**src/rtl/emulador_de_teclado_pkg.sv**
```systemverilog
// Shared definitions for the 4x4 keypad emulator/decoder pair: key map,
// code <-> (row,col) conversion and the emulator state type.
package teclado_pkg;

    typedef enum logic [1:0] {
        IDLE    = 2'd0,
        BOUNCE  = 2'd1,
        HOLD    = 2'd2,
        RELEASE = 2'd3
    } estado_emul_t;

    typedef struct packed {
        logic [1:0] row;
        logic [1:0] col;
    } rowcol_t;

    // Indexed by {row, col}; every hex code appears exactly once
    localparam logic [3:0] KEY_MAP [16] = '{
        4'h1, 4'h2, 4'h3, 4'hA,
        4'h4, 4'h5, 4'h6, 4'hB,
        4'h7, 4'h8, 4'h9, 4'hC,
        4'hF, 4'h0, 4'hE, 4'hD
    };

    localparam int HOLD_CYCLES_DEF    = 140;
    localparam int BOUNCE_PERIOD_DEF  = 8;
    localparam int BOUNCE_TOGGLES_DEF = 6;
    localparam int RELEASE_CYCLES_DEF = 140;
    localparam int CNT_W_DEF          = 8;

    function automatic rowcol_t key_to_rowcol(input logic [3:0] code);
        rowcol_t rc;
        rc = '0;
        for (int i = 0; i < 16; i++) begin
            if (KEY_MAP[i] == code) begin
                rc = rowcol_t'(4'(i));
            end else begin
                rc = rc;
            end
        end
        return rc;
    endfunction

    function automatic logic [3:0] rowcol_to_key(input logic [1:0] r, input logic [1:0] c);
        return KEY_MAP[{r, c}];
    endfunction

endpackage

```
**src/rtl/emulador_de_teclado_if.sv**
```systemverilog
// Command handshake and status bundle between a key-request source and the
// keypad emulator.
interface emulador_de_teclado_if;
    logic       cmd_valid;
    logic       cmd_ready;
    logic [3:0] cmd_key;
    logic       cmd_bounce;
    logic       cancel;
    logic       busy;
    logic       done;

    modport master (
        output cmd_valid, cmd_key, cmd_bounce, cancel,
        input  cmd_ready, busy, done
    );

    modport slave (
        input  cmd_valid, cmd_key, cmd_bounce, cancel,
        output cmd_ready, busy, done
    );
endinterface

```
**src/rtl/emulador_de_teclado.sv**
```systemverilog
// 4x4 matrix-keypad switch emulator: presses the requested key (optionally
// bouncing), holds it, releases it and pulses done.
module emulador_de_teclado
    import teclado_pkg::*;
#(
    parameter int HOLD_CYCLES    = HOLD_CYCLES_DEF,
    parameter int BOUNCE_PERIOD  = BOUNCE_PERIOD_DEF,
    parameter int BOUNCE_TOGGLES = BOUNCE_TOGGLES_DEF,
    parameter int RELEASE_CYCLES = RELEASE_CYCLES_DEF,
    parameter int CNT_W          = CNT_W_DEF
) (
    input  logic                   clk,
    input  logic                   rst,
    input  logic [3:0]             lin_matriz,
    output logic [3:0]             col_matriz,
    emulador_de_teclado_if.slave   cmd
);

    localparam logic [CNT_W-1:0] HOLD_LOAD    = CNT_W'(HOLD_CYCLES - 1);
    localparam logic [CNT_W-1:0] PERIOD_LOAD  = CNT_W'(BOUNCE_PERIOD - 1);
    localparam logic [CNT_W-1:0] TOGGLE_LOAD  = CNT_W'(BOUNCE_TOGGLES - 1);
    localparam logic [CNT_W-1:0] RELEASE_LOAD = CNT_W'(RELEASE_CYCLES - 1);
    localparam logic [CNT_W-1:0] CNT_ONE      = CNT_W'(1);

    estado_emul_t     state_r;
    estado_emul_t     state_s;
    logic [CNT_W-1:0] cnt_r;
    logic [CNT_W-1:0] tog_r;
    logic             contato_r;
    logic [1:0]       row_r;
    logic [1:0]       col_r;
    logic             done_r;
    rowcol_t          key_rc_s;
    logic             cnt_zero_s;

    assign key_rc_s   = key_to_rowcol(cmd.cmd_key);
    assign cnt_zero_s = (cnt_r == '0);

    // State register
    always_ff @(posedge clk) begin
        if (rst) begin
            state_r <= IDLE;
        end else begin
            state_r <= state_s;
        end
    end

    // Next-state logic; cancel outranks phase completion
    always_comb begin
        state_s = state_r;
        case (state_r)
            IDLE: begin
                if (cmd.cmd_valid) begin
                    state_s = cmd.cmd_bounce ? BOUNCE : HOLD;
                end else begin
                    state_s = IDLE;
                end
            end
            BOUNCE: begin
                if (cmd.cancel) begin
                    state_s = RELEASE;
                end else if (cnt_zero_s && (tog_r == '0)) begin
                    state_s = HOLD;
                end else begin
                    state_s = BOUNCE;
                end
            end
            HOLD: begin
                if (cmd.cancel || cnt_zero_s) begin
                    state_s = RELEASE;
                end else begin
                    state_s = HOLD;
                end
            end
            RELEASE: begin
                if (cnt_zero_s) begin
                    state_s = IDLE;
                end else begin
                    state_s = RELEASE;
                end
            end
            default: state_s = IDLE;
        endcase
    end

    // Counters, contact level, latched key position and done pulse
    always_ff @(posedge clk) begin
        if (rst) begin
            cnt_r     <= '0;
            tog_r     <= '0;
            contato_r <= 1'b0;
            row_r     <= 2'd0;
            col_r     <= 2'd0;
            done_r    <= 1'b0;
        end else begin
            done_r <= (state_r == RELEASE) && cnt_zero_s;
            case (state_r)
                IDLE: begin
                    if (cmd.cmd_valid) begin
                        row_r     <= key_rc_s.row;
                        col_r     <= key_rc_s.col;
                        contato_r <= 1'b1;
                        cnt_r     <= cmd.cmd_bounce ? PERIOD_LOAD : HOLD_LOAD;
                        tog_r     <= TOGGLE_LOAD;
                    end else begin
                        contato_r <= 1'b0;
                    end
                end
                BOUNCE: begin
                    if (cmd.cancel) begin
                        contato_r <= 1'b0;
                        cnt_r     <= RELEASE_LOAD;
                    end else if (cnt_zero_s) begin
                        // An even toggle count leaves the contact closed entering HOLD
                        contato_r <= ~contato_r;
                        if (tog_r == '0) begin
                            cnt_r <= HOLD_LOAD;
                        end else begin
                            cnt_r <= PERIOD_LOAD;
                            tog_r <= tog_r - CNT_ONE;
                        end
                    end else begin
                        cnt_r <= cnt_r - CNT_ONE;
                    end
                end
                HOLD: begin
                    if (cmd.cancel || cnt_zero_s) begin
                        contato_r <= 1'b0;
                        cnt_r     <= RELEASE_LOAD;
                    end else begin
                        cnt_r <= cnt_r - CNT_ONE;
                    end
                end
                RELEASE: begin
                    if (!cnt_zero_s) begin
                        cnt_r <= cnt_r - CNT_ONE;
                    end else begin
                        cnt_r <= cnt_r;
                    end
                end
                default: begin
                    contato_r <= 1'b0;
                    cnt_r     <= '0;
                end
            endcase
        end
    end

    // Switch model: column follows the latched row drive with no delay
    always_comb begin
        col_matriz    = 4'b1111;
        cmd.cmd_ready = (state_r == IDLE);
        cmd.busy      = (state_r != IDLE);
        cmd.done      = done_r;
        if (contato_r && !lin_matriz[row_r]) begin
            col_matriz = ~(4'b0001 << col_r);
        end else begin
            col_matriz = 4'b1111;
        end
    end

endmodule

```
**src/flat_wrapper.sv**
```systemverilog
// flat-port wrapper written by rule: the top's interface ports become plain ports
module emulador_de_teclado_flat import teclado_pkg::*;
#(
    parameter int HOLD_CYCLES    = HOLD_CYCLES_DEF,
    parameter int BOUNCE_PERIOD  = BOUNCE_PERIOD_DEF,
    parameter int BOUNCE_TOGGLES = BOUNCE_TOGGLES_DEF,
    parameter int RELEASE_CYCLES = RELEASE_CYCLES_DEF,
    parameter int CNT_W          = CNT_W_DEF
)
  (clk, rst, lin_matriz, col_matriz, cmd_cmd_valid, cmd_cmd_key, cmd_cmd_bounce, cmd_cancel, cmd_cmd_ready, cmd_busy, cmd_done);
  emulador_de_teclado_if cmd_i ();
  input  logic clk;
  input  logic rst;
  input  logic [3:0] lin_matriz;
  output logic [3:0] col_matriz;
  input wire logic [$bits(cmd_i.cmd_valid)-1:0] cmd_cmd_valid;
  input wire logic [$bits(cmd_i.cmd_key)-1:0] cmd_cmd_key;
  input wire logic [$bits(cmd_i.cmd_bounce)-1:0] cmd_cmd_bounce;
  input wire logic [$bits(cmd_i.cancel)-1:0] cmd_cancel;
  output wire logic [$bits(cmd_i.cmd_ready)-1:0] cmd_cmd_ready;
  output wire logic [$bits(cmd_i.busy)-1:0] cmd_busy;
  output wire logic [$bits(cmd_i.done)-1:0] cmd_done;
  assign cmd_i.cmd_valid = cmd_cmd_valid;
  assign cmd_i.cmd_key = cmd_cmd_key;
  assign cmd_i.cmd_bounce = cmd_cmd_bounce;
  assign cmd_i.cancel = cmd_cancel;
  assign cmd_cmd_ready = cmd_i.cmd_ready;
  assign cmd_busy = cmd_i.busy;
  assign cmd_done = cmd_i.done;
  emulador_de_teclado #(.HOLD_CYCLES(HOLD_CYCLES), .BOUNCE_PERIOD(BOUNCE_PERIOD), .BOUNCE_TOGGLES(BOUNCE_TOGGLES), .RELEASE_CYCLES(RELEASE_CYCLES), .CNT_W(CNT_W)) u_core (.clk(clk), .rst(rst), .lin_matriz(lin_matriz), .col_matriz(col_matriz), .cmd(cmd_i));
endmodule
```
**config.mk**
```make
export PLATFORM = ihp-sg13g2
export DESIGN_NAME = emulador_de_teclado_flat
export DESIGN_NICKNAME = d
export VERILOG_FILES = /design/src/rtl/emulador_de_teclado_pkg.sv /design/src/rtl/emulador_de_teclado_if.sv /design/src/rtl/emulador_de_teclado.sv /design/src/flat_wrapper.sv
export SDC_FILE = /design/constraint.sdc
export NUM_CORES = 1
export LEC_CHECK = 0
export BUFFER_PORTS_ARGS = -buffer_cell sg13g2_buf_2
export CAP_MARGIN = 20
export CORE_ASPECT_RATIO = 1.25
export CORE_MARGIN = 25
export CORE_UTILIZATION = 40
export DETAILED_ROUTE_END_ITERATION = 8
export PLACE_DENSITY_LB_ADDON = 0.2
export SYNTH_ARGS = -nofsm -noshare
export SYNTH_HDL_FRONTEND = slang
export SYNTH_SLANG_ARGS = --single-unit
```
**constraint.sdc**
```tcl
create_clock -name clk -period 1.2 [get_ports clk]
set_input_delay 0.18 -clock clk [delete_from_list [all_inputs] [get_ports clk]]
set_output_delay 0.18 -clock clk [all_outputs]
set_load 0.02 [all_outputs]
```
==> results of run 1 <==
==> kinds of logic after synthesis <==
family                 Yosys count  synth area share
buffers and inverters           16            0.0359
other                            1           0.00257
muxes                            2            0.0199
and+or+nand+nor                 99             0.330
AOI/OAI and AO/OA               56             0.196
DFF                             24             0.416
==> path summary, 6_finish.rpt <==
check / from / endpoint / cells after the start
worst min-delay path: rst / u_core.cnt_r[0] / 2
worst min register to register: u_core.tog_r[7] / u_core.tog_r[7] / 2
worst max register to register: u_core.cnt_r[2] / u_core.cnt_r[2] / 7
worst max-delay path: u_core.cnt_r[2] / u_core.cnt_r[2] / 7
==> power groups by stage <==
stage | Clock, W | Combinational [W] | Sequential, W
after floorplan | 0 | 0.000502 | 0.00130
after global placement | 0 | 0.000786 | 0.00130
after detailed placement | 0 | 0.000782 | 0.00130
after CTS | 0.000333 | 0.000802 | 0.00129
after global routing | 0.000364 | 0.000933 | 0.00130
final | 0.000318 | 0.000839 | 0.00130
==> routing by layer <==
| metal | global-route usage | routed length (µm) | vias up |
|---|---|---|---|
| Metal1 | - | - | 856 |
| Metal4 | 0.000267 | 228 | 0 |
| Metal3 | 0.0640 | 2290 | 35 |
| Metal5 | 0 | 0 | - |
| Metal2 | 0.120 | 3110 | 676 |
==> flip-flops by register name, summed over array words and instances, names as in the netlist <==
signal	cells
u_core.tog_r	8
u_core.state_r	2
u_core.col_r	2
u_core.cmd.done	1
u_core.contato_r	1
u_core.row_r	2
u_core.cnt_r	8
==> cell usage after synthesis (2+ instances only) <==
cell | n | area share
and4_1 | 2 | 0.010
a22oi_1 | 2 | 0.0077
a21oi_1 | 30 | 0.096
or3_1 | 2 | 0.0090
nor4_1 | 5 | 0.019
dfrbpq_1 | 24 | 0.42
nor2_1 | 15 | 0.039
nand3_1 | 6 | 0.019
nor4_2 | 2 | 0.015
nand2_1 | 14 | 0.036
and2_1 | 6 | 0.019
a21o_1 | 4 | 0.018
nor3_1 | 14 | 0.045
a221oi_1 | 5 | 0.026
inv_1 | 9 | 0.017
nand4_1 | 2 | 0.0077
o21ai_1 | 15 | 0.048
buf_1 | 6 | 0.015
or2_1 | 3 | 0.0096
nor2b_1 | 12 | 0.039
nand2b_1 | 9 | 0.029
nand3b_1 | 2 | 0.0090
==> critical path, stage by stage (launching register included) <==
cell and delay (ns):
dfrbpq_1 0.20, nor4_2 0.05, buf_2 0.10, buf_2 0.09, a21oi_1 0.20, o21ai_1 0.11, or2_1 0.12, a221oi_1 0.18
==> final cells by class <==
cell class / count / area share
multi-input cells: 157 / 0.456
flip-flops and latches: 24 / 0.335
repair buffers: 52 / 0.125
tie cells: 24 / 0.0493
clock buffers: 5 / 0.0205
inverters: 9 / 0.0139
==> per-stage QoR <==
step	utilization	setup TNS (ns)	area (µm²)	hold slack (ns)	power (W)
floorplan	-	-0.0116	2990	0.257	0.00180
global placement	0.496	0	3350	0.275	0.00208
detailed placement	0.496	-0.00188	3350	0.282	0.00208
CTS	0.511	0	3450	0.164	0.00242
global route	0.524	-0.313	3530	0.173	0.00260
finish	0.524	0	3530	0.180	0.00245
==> what timing repair did <==
action,4_1_cts,5_1_grt
endpoints found under the setup margin,6,20
hold buffers,0,0
endpoints found under the hold margin,0,0
resized for setup,3,17
setup buffers,1,1
pin swaps,2,8
==> results.txt, run 1 <==
Max-fanout violation count: 0
# setup viols final: 0
Clk pin slew, worst setup/hold paths: 0.04 ns
WL/cell: 20.8 µm
Tmin final: 1.20 ns
CTS Root Buffer Type: buf_4
Total wire length: 5630 µm
Io pins: 20
GRT Residual Overflow: 0
Ys flop type: dfrbpq_1
Status: finished, final reports clean
Crit Path Category: reg -> reg
Routability cong.: 0.517
Initial antenna violation count: 0
Filler instances: 416
CTS Sinks: 24
Row count: 24
Critical Path End Type: flop
Clock power share: 0.129
Footprint of the multi-input gates: 1610 µm²
Vias: 1567
Worst skew pair latency: 0.19 ns
Fin. Hold Viols: 0
Final non-filler cell total: 271
DRT iter0 DRCs: 96
Synth-to-Final Area Change: 25.0%
Register-to-register setup slack: 0.0003 ns
TritonCTS buffer count: 5
Vias in the first global route: 1553
HPWL Detailed: 4410 µm
Place WS: -0.00188 ns
Internal power: 0.00175 W
Slew @ Worst Pin: 0.228 ns
Switching Fraction: 0.286
Starting Density: 0.419
Commonest cells after routing, fill and taps aside: a21oi_1, buf_2, buf_1, tiehi, dfrbpq_1
Die width: 125 µm
Flop pwr share: 0.529
Die Area: 18000 µm²
Max H-tree Level: 2
Tapcells: 0
Synth Instances: 198
Number of synthesized register bits: 24
Post-layout net count: 286
Total power divided by cell area: 694 nW/µm²
Max cap viols: 0
FF+latch area: 1180 µm²
Vert. Die Dim: 144 µm
Max Fanout on Critical Path: 5
Synthesized area per cell: 14.3 µm²
Number of distinct library cells after synthesis: 31
First-pass GRT wire length: 8930 µm
DRC: 0
Final ANT Viol Nets: 0
Core area: 6750 µm²
Peak VDD IR: 5.34 mV
GRT Resource Usage Total: 0.0442
Max Fclk: 834 MHz
HP Class: in -> reg
Startpoint type of the worst setup path: flop
CTS max path bufs: 2
Antenna diodes: 0
Slew margin rel.: 0.909
Vias per cell: 5.78
Cell count after placement: 264
1st-pass router iterations: 4
Worst Setup Slack, final: 0.000268 ns
Static Leak: 211 nW
RSZ-0062 raised after global routing: true
Net Switching: 0.000701 W
Largest net degree at the start of global routing: 9
Register area share after synthesis: 0.416
Worst EP required: 1.23 ns
Worst Clk Skew: 0.00286 ns
Crit share post-route: 1.00
TritonCTS clock tree: built
Part of the power in combinational logic: 0.342
Fin. max-slew vios: 0
Ys Warns: 1
Mapped Area: 2830 µm²
Arrival time at the worst endpoint: 1.23 ns
Share of cells above drive strength 1: 0.199
Port buffer count: 19
Power figures use the tool's default switching activity.
==> run 2: changes to the inputs <==
--- a/config.mk
+++ b/config.mk
@@ -12,6 +12,8 @@
 export CORE_UTILIZATION = 40
 export DETAILED_ROUTE_END_ITERATION = 8
 export PLACE_DENSITY_LB_ADDON = 0.2
+export RECOVER_POWER = 100
 export SYNTH_ARGS = -nofsm -noshare
 export SYNTH_HDL_FRONTEND = slang
 export SYNTH_SLANG_ARGS = --single-unit
+export TNS_END_PERCENT = 1
==> run 2 against run 1 <==
Against the previous run:
- register-to-register slack better by 0.02 ns
- sequential share of layout area up 0.38 points
- count of clock-buffer cells in the layout unchanged
- via count down 2.4%
- die area unchanged
- routed wire length down 1.9%
- clock skew about the same
- total power down 0.70%
- clock power about the same
- largest power group unchanged
- critical endpoint unchanged
- maximum frequency up 1.9%
- combinational power down 1%
- non-clock buffer count down 1
==> results.txt, run 2 (synthesis results as in run 1) <==
Die width: 125 µm (unchanged)
Max cap viols: 0 (unchanged)
Initial antenna violation count: 0 (unchanged)
Fin. Hold Viols: 0 (unchanged)
CTS max path bufs: 2 (unchanged)
Worst Clk Skew: 0.00264 ns (-0.000226 ns)
FF-to-FF path depth: 7 (unchanged)
RSZ-0062 raised after global routing: true
Final ANT Viol Nets: 0 (unchanged)
Filler instances: 417 (+0.24%)
Core area: 6750 µm² (unchanged)
Hold Path Origin: rst
Part of the power in combinational logic: 0.339 (-0.003)
Slew margin rel.: 0.915 (+0.00646)
Io pins: 20 (unchanged)
Net Switching: 0.000693 W (-1.1%)
Vias per cell: 5.66 (-2.1%)
Commonest non-fill, non-tap cell in the layout: a21oi_1
CTS Root Buffer Type: buf_4
Final non-filler cell total: 270 (-0.37%)
# setup viols final: 0 (unchanged)
Critical Path End Type: flop
Antenna diodes: 0 (unchanged)
Total power divided by cell area: 699 nW/µm² (+0.75%)
Clk pin slew, worst setup/hold paths: 0.04 ns (about the same)
Vert. Die Dim: 144 µm (unchanged)
Max-fanout violation count: 0 (unchanged)
Peak VDD IR: 5.29 mV (-0.94%)
HP Class: in -> reg
Tapcells: 0 (unchanged)
Worst hold slack: 0.178 ns (-0.00185 ns)
Status: finished, final reports clean
Arrival time at the worst endpoint: 1.23 ns (about the same)
CTS Sinks: 24 (unchanged)
Share of cells above drive strength 1: 0.174 (-0.0252)
Startpoint type of the worst setup path: flop
TritonCTS clock tree: built
RR Endpoint: u_core.cnt_r[2]
Port buffer count: 19 (unchanged)
Internal power: 0.00174 W (-0.53%)
Largest net degree at the start of global routing: 9 (unchanged)
HPWL Detailed: 4410 µm (unchanged)
Tmin final: 1.18 ns (-0.0218 ns)
Worst EP required: 1.25 ns (+0.02 ns)
Switching Fraction: 0.285 (-0.00118)
DRC: 0 (unchanged)
Vias: 1529 (-2.4%)
Register-to-register setup slack: 0.02 ns (+0.02 ns)
Cell count after placement: 264 (unchanged)
Post-layout net count: 285 (-0.35%)
Flop pwr share: 0.530 (about the same)
Routability cong.: 0.517 (unchanged)
Max Fanout on Critical Path: 4 (-1)
Worst skew pair latency: 0.19 ns (about the same)
Max H-tree Level: 2 (unchanged)
Critical R2R Launch: u_core.cnt_r[7]
Fin. max-slew vios: 0 (unchanged)
Row count: 24 (unchanged)
First-pass GRT wire length: 8900 µm (-0.32%)
Die Area: 18000 µm² (unchanged)
Max Fclk: 849 MHz (+1.9%)
Synth-to-Final Area Change: 23.2%
GRT Residual Overflow: 0 (unchanged)
Static Leak: 214 nW (+1.2%)
TritonCTS buffer count: 5 (unchanged)
Clock power share: 0.131 (+0.002)
1st-pass router iterations: 4 (unchanged)
Commonest cells after routing, fill and taps aside: a21oi_1, buf_2, buf_1, tiehi, dfrbpq_1
Critical Path End: u_core.cnt_r[2]
Starting Density: 0.419 (unchanged)
DRT iter0 DRCs: 84 (-13%)
Crit. Startpoint: u_core.cnt_r[7]
Total wire length: 5520 µm (-1.9%)
Largest regs: u_core.cnt_r (8), u_core.tog_r (8)
Vias in the first global route: 1547 (-0.39%)
GRT Resource Usage Total: 0.0441 (-0.000114)
Slew @ Worst Pin: 0.212 ns (-0.0162 ns)
Crit share post-route: 0.982 (-0.0182)
Crit Path Category: reg -> reg
WL/cell: 20.5 µm (-1.5%)
run 2: cell count changes in the layout (fill, tap and decap cells not counted):
cell      delta
nand2_1      +1
nor3_2       -2
nand2_2      -1
a21oi_1      +1
buf_8        -1
nor3_1       +2
a21oi_2      -1
dfrbpq_2     -2
dfrbpq_1     +2
run 2: per-stage QoR:
stage	setup slack (ns)	instance area (µm²)	TNS, ns	power, W	util
finish	0.0221	3480	0	0.00244	0.516
global route	-0.0642	3480	-0.371	0.00258	0.516
CTS	-0.0151	3440	-0.0215	0.00242	0.509
detailed placement	-0.00188	3350	-0.00188	0.00208	0.496
global placement	0.00187	3350	0	0.00208	0.496
floorplan	-0.0116	2990	-0.0116	0.00180	-
run 2: critical path, stage by stage (launching register included):
cell      delay [ns]
dfrbpq_1        0.19
nor4_2          0.17
buf_2           0.13
buf_2           0.09
and2_1          0.10
a21oi_1         0.08
a221oi_1        0.16
a221oi_1        0.12
run 2: worst min-delay path by stage:
| stage | endpoint | slack [ns] | depth (start not counted) |
|---|---|---|---|
| 2_1_floorplan | u_core.tog_r[7] | 0.26 | 2 |
| 3_3_place_gp | u_core.tog_r[7] | 0.28 | 2 |
| 3_5_place_dp | u_core.tog_r[7] | 0.28 | 2 |
| 4_1_cts | u_core.cnt_r[0] | 0.16 | 2 |
| 5_1_grt | u_core.cnt_r[0] | 0.17 | 2 |
| 6_report | u_core.cnt_r[0] | 0.18 | 2 |
run 2: area by class of cell:
type	count	area [µm²]	share of cell area
multi-input cells	157	1590	0.456
flip-flops and latches	24	1180	0.339
repair buffers	51	419	0.120
tie cells	24	174	0.0500
clock buffers	5	72.6	0.0208
inverters	9	49.0	0.0141
run 2: routing by layer:
layer,track usage,vias up,routed length [µm]
Metal1,-,854,-
Metal2,0.120,643,3110
Metal3,0.0636,32,2240
Metal4,0.000267,0,173
Metal5,0,-,0
run 2: power by group through the flow:
stage	Sequential, W	Combinational (W)	Clock [W]
floorplan	0.00130	0.000502	0
global placement	0.00130	0.000786	0
detailed placement	0.00130	0.000782	0
CTS	0.00129	0.000792	0.000333
global route	0.00130	0.000923	0.000364
finish	0.00129	0.000827	0.000318
run 2: what timing repair did:
item,4_1_cts,5_1_grt
pin swaps,0,4
resized for setup,3,10
setup endpoints to repair,6,20
setup buffers,0,1
hold buffers,0,0
==> run 3: changes to the inputs <==
--- a/config.mk
+++ b/config.mk
@@ -7,9 +7,10 @@
 export LEC_CHECK = 0
 export BUFFER_PORTS_ARGS = -buffer_cell sg13g2_buf_2
 export CAP_MARGIN = 20
-export CORE_ASPECT_RATIO = 1.25
+export CORE_ASPECT_RATIO = 1.4
 export CORE_MARGIN = 25
 export CORE_UTILIZATION = 40
+export CTS_BUF_LIST = sg13g2_buf_16
 export DETAILED_ROUTE_END_ITERATION = 8
 export PLACE_DENSITY_LB_ADDON = 0.2
 export RECOVER_POWER = 100
==> run 3 against run 2 <==
Against the previous run:
- sequential share of layout area decreased by 1.3 points
- critical endpoint is now u_core.cnt_r[7]
- die area increased by 0.37%
- non-clock buffer count stayed put
- combinational power shrank 2.8%
- flip-flop and latch count did not move
- count of clock-buffer cells in the layout is the same
==> results.txt, run 3 (synthesis results as in run 1) <==
DRC: 0 (unchanged)
Die width: 121 µm (-3.3%)
Vias per cell: 5.83 (+2.9%)
Max Fanout on Critical Path: 5 (+1)
Hold path cells: 2 (unchanged)
Static Leak: 208 nW (-2.5%)
Flop pwr share: 0.443 (-0.087)
Total wire length: 5630 µm (+1.8%)
Die Area: 18100 µm² (+0.37%)
Antenna diodes: 0 (unchanged)
Vias: 1574 (+2.9%)
CTS max path bufs: 2 (unchanged)
Initial antenna violation count: 0 (unchanged)
GR Metal4 Demand/Resource: 0 (-0.000267)
Tapcells: 0 (unchanged)
# setup viols final: 0 (unchanged)
Layout Utilization: 0.544 (+0.0284)
RSZ-0062 raised after global routing: true
Share of cells above drive strength 1: 0.163 (-0.0111)
Worst hold slack: 0.233 ns (+0.0547 ns)
Internal power: 0.00219 W (+25%)
TritonCTS clock tree: built
Final ANT Viol Nets: 0 (unchanged)
Worst Clk Skew: 0.000812 ns (-0.00182 ns)
Tmin final: 1.16 ns (-0.0168 ns)
Io pins: 20 (unchanged)
GRT Metal2 Usage: 0.134 (+0.0134)
Vias in the first global route: 1520 (-1.7%)
Metal3 Resource Use GR: 0.0596 (-0.00401)
Routed wire length on Metal4: 137 µm (-21%)
Final non-filler cell area: 3630 µm² (+4.2%)
TritonCTS buffer count: 5 (unchanged)
Max cap viols: 0 (unchanged)
HP Class: in -> reg
Post-layout net count: 285 (unchanged)
Place WS: -0.0402 ns (-0.0383 ns)
Cell count after placement: 262 (-0.76%)
Clock power share: 0.283 (+0.152)
Part of the power in combinational logic: 0.274 (-0.065)
WL/cell: 20.8 µm (+1.8%)
Largest net degree at the start of global routing: 9 (unchanged)
Largest regs: u_core.cnt_r (8), u_core.tog_r (8)
Slew @ Worst Pin: 0.289 ns (+0.0774 ns)
Synth-to-Final Area Change: 28.4%
RR Endpoint: u_core.cnt_r[7]
Startpoint type of the worst setup path: flop
Post-CTS Hold Fix Bufs: 0 (unchanged)
Max Fclk: 861 MHz (+1.4%)
DRT iter0 DRCs: 117 (+39%)
Vert. Die Dim: 149 µm (+3.8%)
Row count: 25 (+4.2%)
Starting Density: 0.424 (+0.00513)
GRT Residual Overflow: 0 (unchanged)
FF-to-FF path depth: 6 (-1)
Fin. Hold Viols: 0 (unchanged)
Commonest cells after routing, fill and taps aside: a21oi_1, buf_1, tiehi
Fin. max-slew vios: 0 (unchanged)
Net Switching: 0.000749 W (+8.0%)
Routability cong.: 0.487 (-5.7%)
Post-place instance area: 3330 µm² (-0.65%)
Crit share post-route: 0.968 (-0.0140)
CTS Root Buffer Type: buf_16
Crit Path Category: reg -> reg
Register-to-register setup slack: 0.04 ns (+0.02 ns)
First-pass GRT wire length: 9090 µm (+2.1%)
Arrival time at the worst endpoint: 1.18 ns (-0.05 ns)
Critical Path End Type: flop
HPWL Detailed: 4400 µm (-0.22%)
Switching Fraction: 0.255 (-0.0296)
Commonest non-fill, non-tap cell in the layout: a21oi_1
Peak VDD IR: 8.82 mV (+67%)
Final non-filler cell total: 270 (unchanged)
Port buffer count: 19 (unchanged)
WL Metal3: 2080 µm (-6.8%)
Slew margin rel.: 0.885 (-0.0309)
Worst EP required: 1.22 ns (-0.03 ns)
1st-pass router iterations: 4 (unchanged)
Worst Setup Slack, final: 0.0389 ns (+0.0168 ns)
Core area: 6670 µm² (-1.2%)
Worst skew pair latency: 0.13 ns (-0.06 ns)
GRT Resource Usage Total: 0.0462 (+0.00211)
Metal2 wire length: 3400 µm (+9.1%)
Max-fanout violation count: 0 (unchanged)
Status: finished, final reports clean
Filler instances: 387 (-7.2%)
GR peak layer: Metal2
Total power divided by cell area: 809 nW/µm² (+16%)
Crit. Startpoint: u_core.cnt_r[6]
Max H-tree Level: 2 (unchanged)
Critical Path End: u_core.cnt_r[7]
Critical R2R Launch: u_core.cnt_r[6]
Clk pin slew, worst setup/hold paths: 0.02 ns (-0.02 ns)
CTS Sinks: 24 (unchanged)
[run 3: cell count changes in the layout (fill, tap and decap cells not counted), moves of 2 or more]
cell / delta
buf_2: -4
nor3_2: +2
nor3_1: -2
buf_16: +5
buf_1: +4
buf_4: -5
[run 3: worst min path at each step]
stage                    start         endpoint  slack, ns
6_report                   rst  u_core.tog_r[1]       0.23
5_1_grt                    rst  u_core.tog_r[1]       0.24
4_1_cts                    rst  u_core.tog_r[1]       0.23
3_5_place_dp   u_core.tog_r[7]  u_core.tog_r[7]       0.27
3_3_place_gp   u_core.tog_r[7]  u_core.tog_r[7]       0.27
2_1_floorplan  u_core.tog_r[7]  u_core.tog_r[7]       0.26
[run 3: per-layer routing]
layer | up-vias | part of all wire
Metal1 | 853 | -
Metal2 | 684 | 0.60
Metal3 | 33 | 0.37
Metal4 | 4 | 0.024
Metal5 | - | 0.0011
[run 3: layout make-up]
class	instances	area, µm²	area share
repair buffers	51	412	0.113
clock buffers	5	227	0.0625
flip-flops and latches	24	1180	0.325
inverters	9	49.0	0.0135
tie cells	24	174	0.0480
multi-input cells	157	1590	0.437
[run 3: worst max-delay path, cell delays in order (launching register included)]
cell and delay [ns]:
dfrbpq_2 0.18, nor4_2 0.20, buf_2 0.15, nand4_1 0.19
and2_2 0.16, o21ai_1 0.04, a21o_1 0.12
[run 3: power groups by stage]
stage	Combinational, W	Clock (W)	Sequential, W
after CTS	0.000766	0.000849	0.00130
final	0.000804	0.000832	0.00130
after global placement	0.000754	0	0.00130
after detailed placement	0.000753	0	0.00130
after floorplan	0.000502	0	0.00130
after global routing	0.000893	0.000880	0.00131
[run 3: repair_timing]
action	CTS	global route
setup buffers	1	2
pin swaps	2	7
setup endpoints to repair	7	19
resized for setup	3	14
[run 3: stage by stage]
step	total power (W)	setup TNS, ns
floorplan	0.00180	-0.0116
global placement	0.00205	-0.133
detailed placement	0.00206	-0.107
CTS	0.00291	-0.00527
global route	0.00308	-0.348
finish	0.00294	0
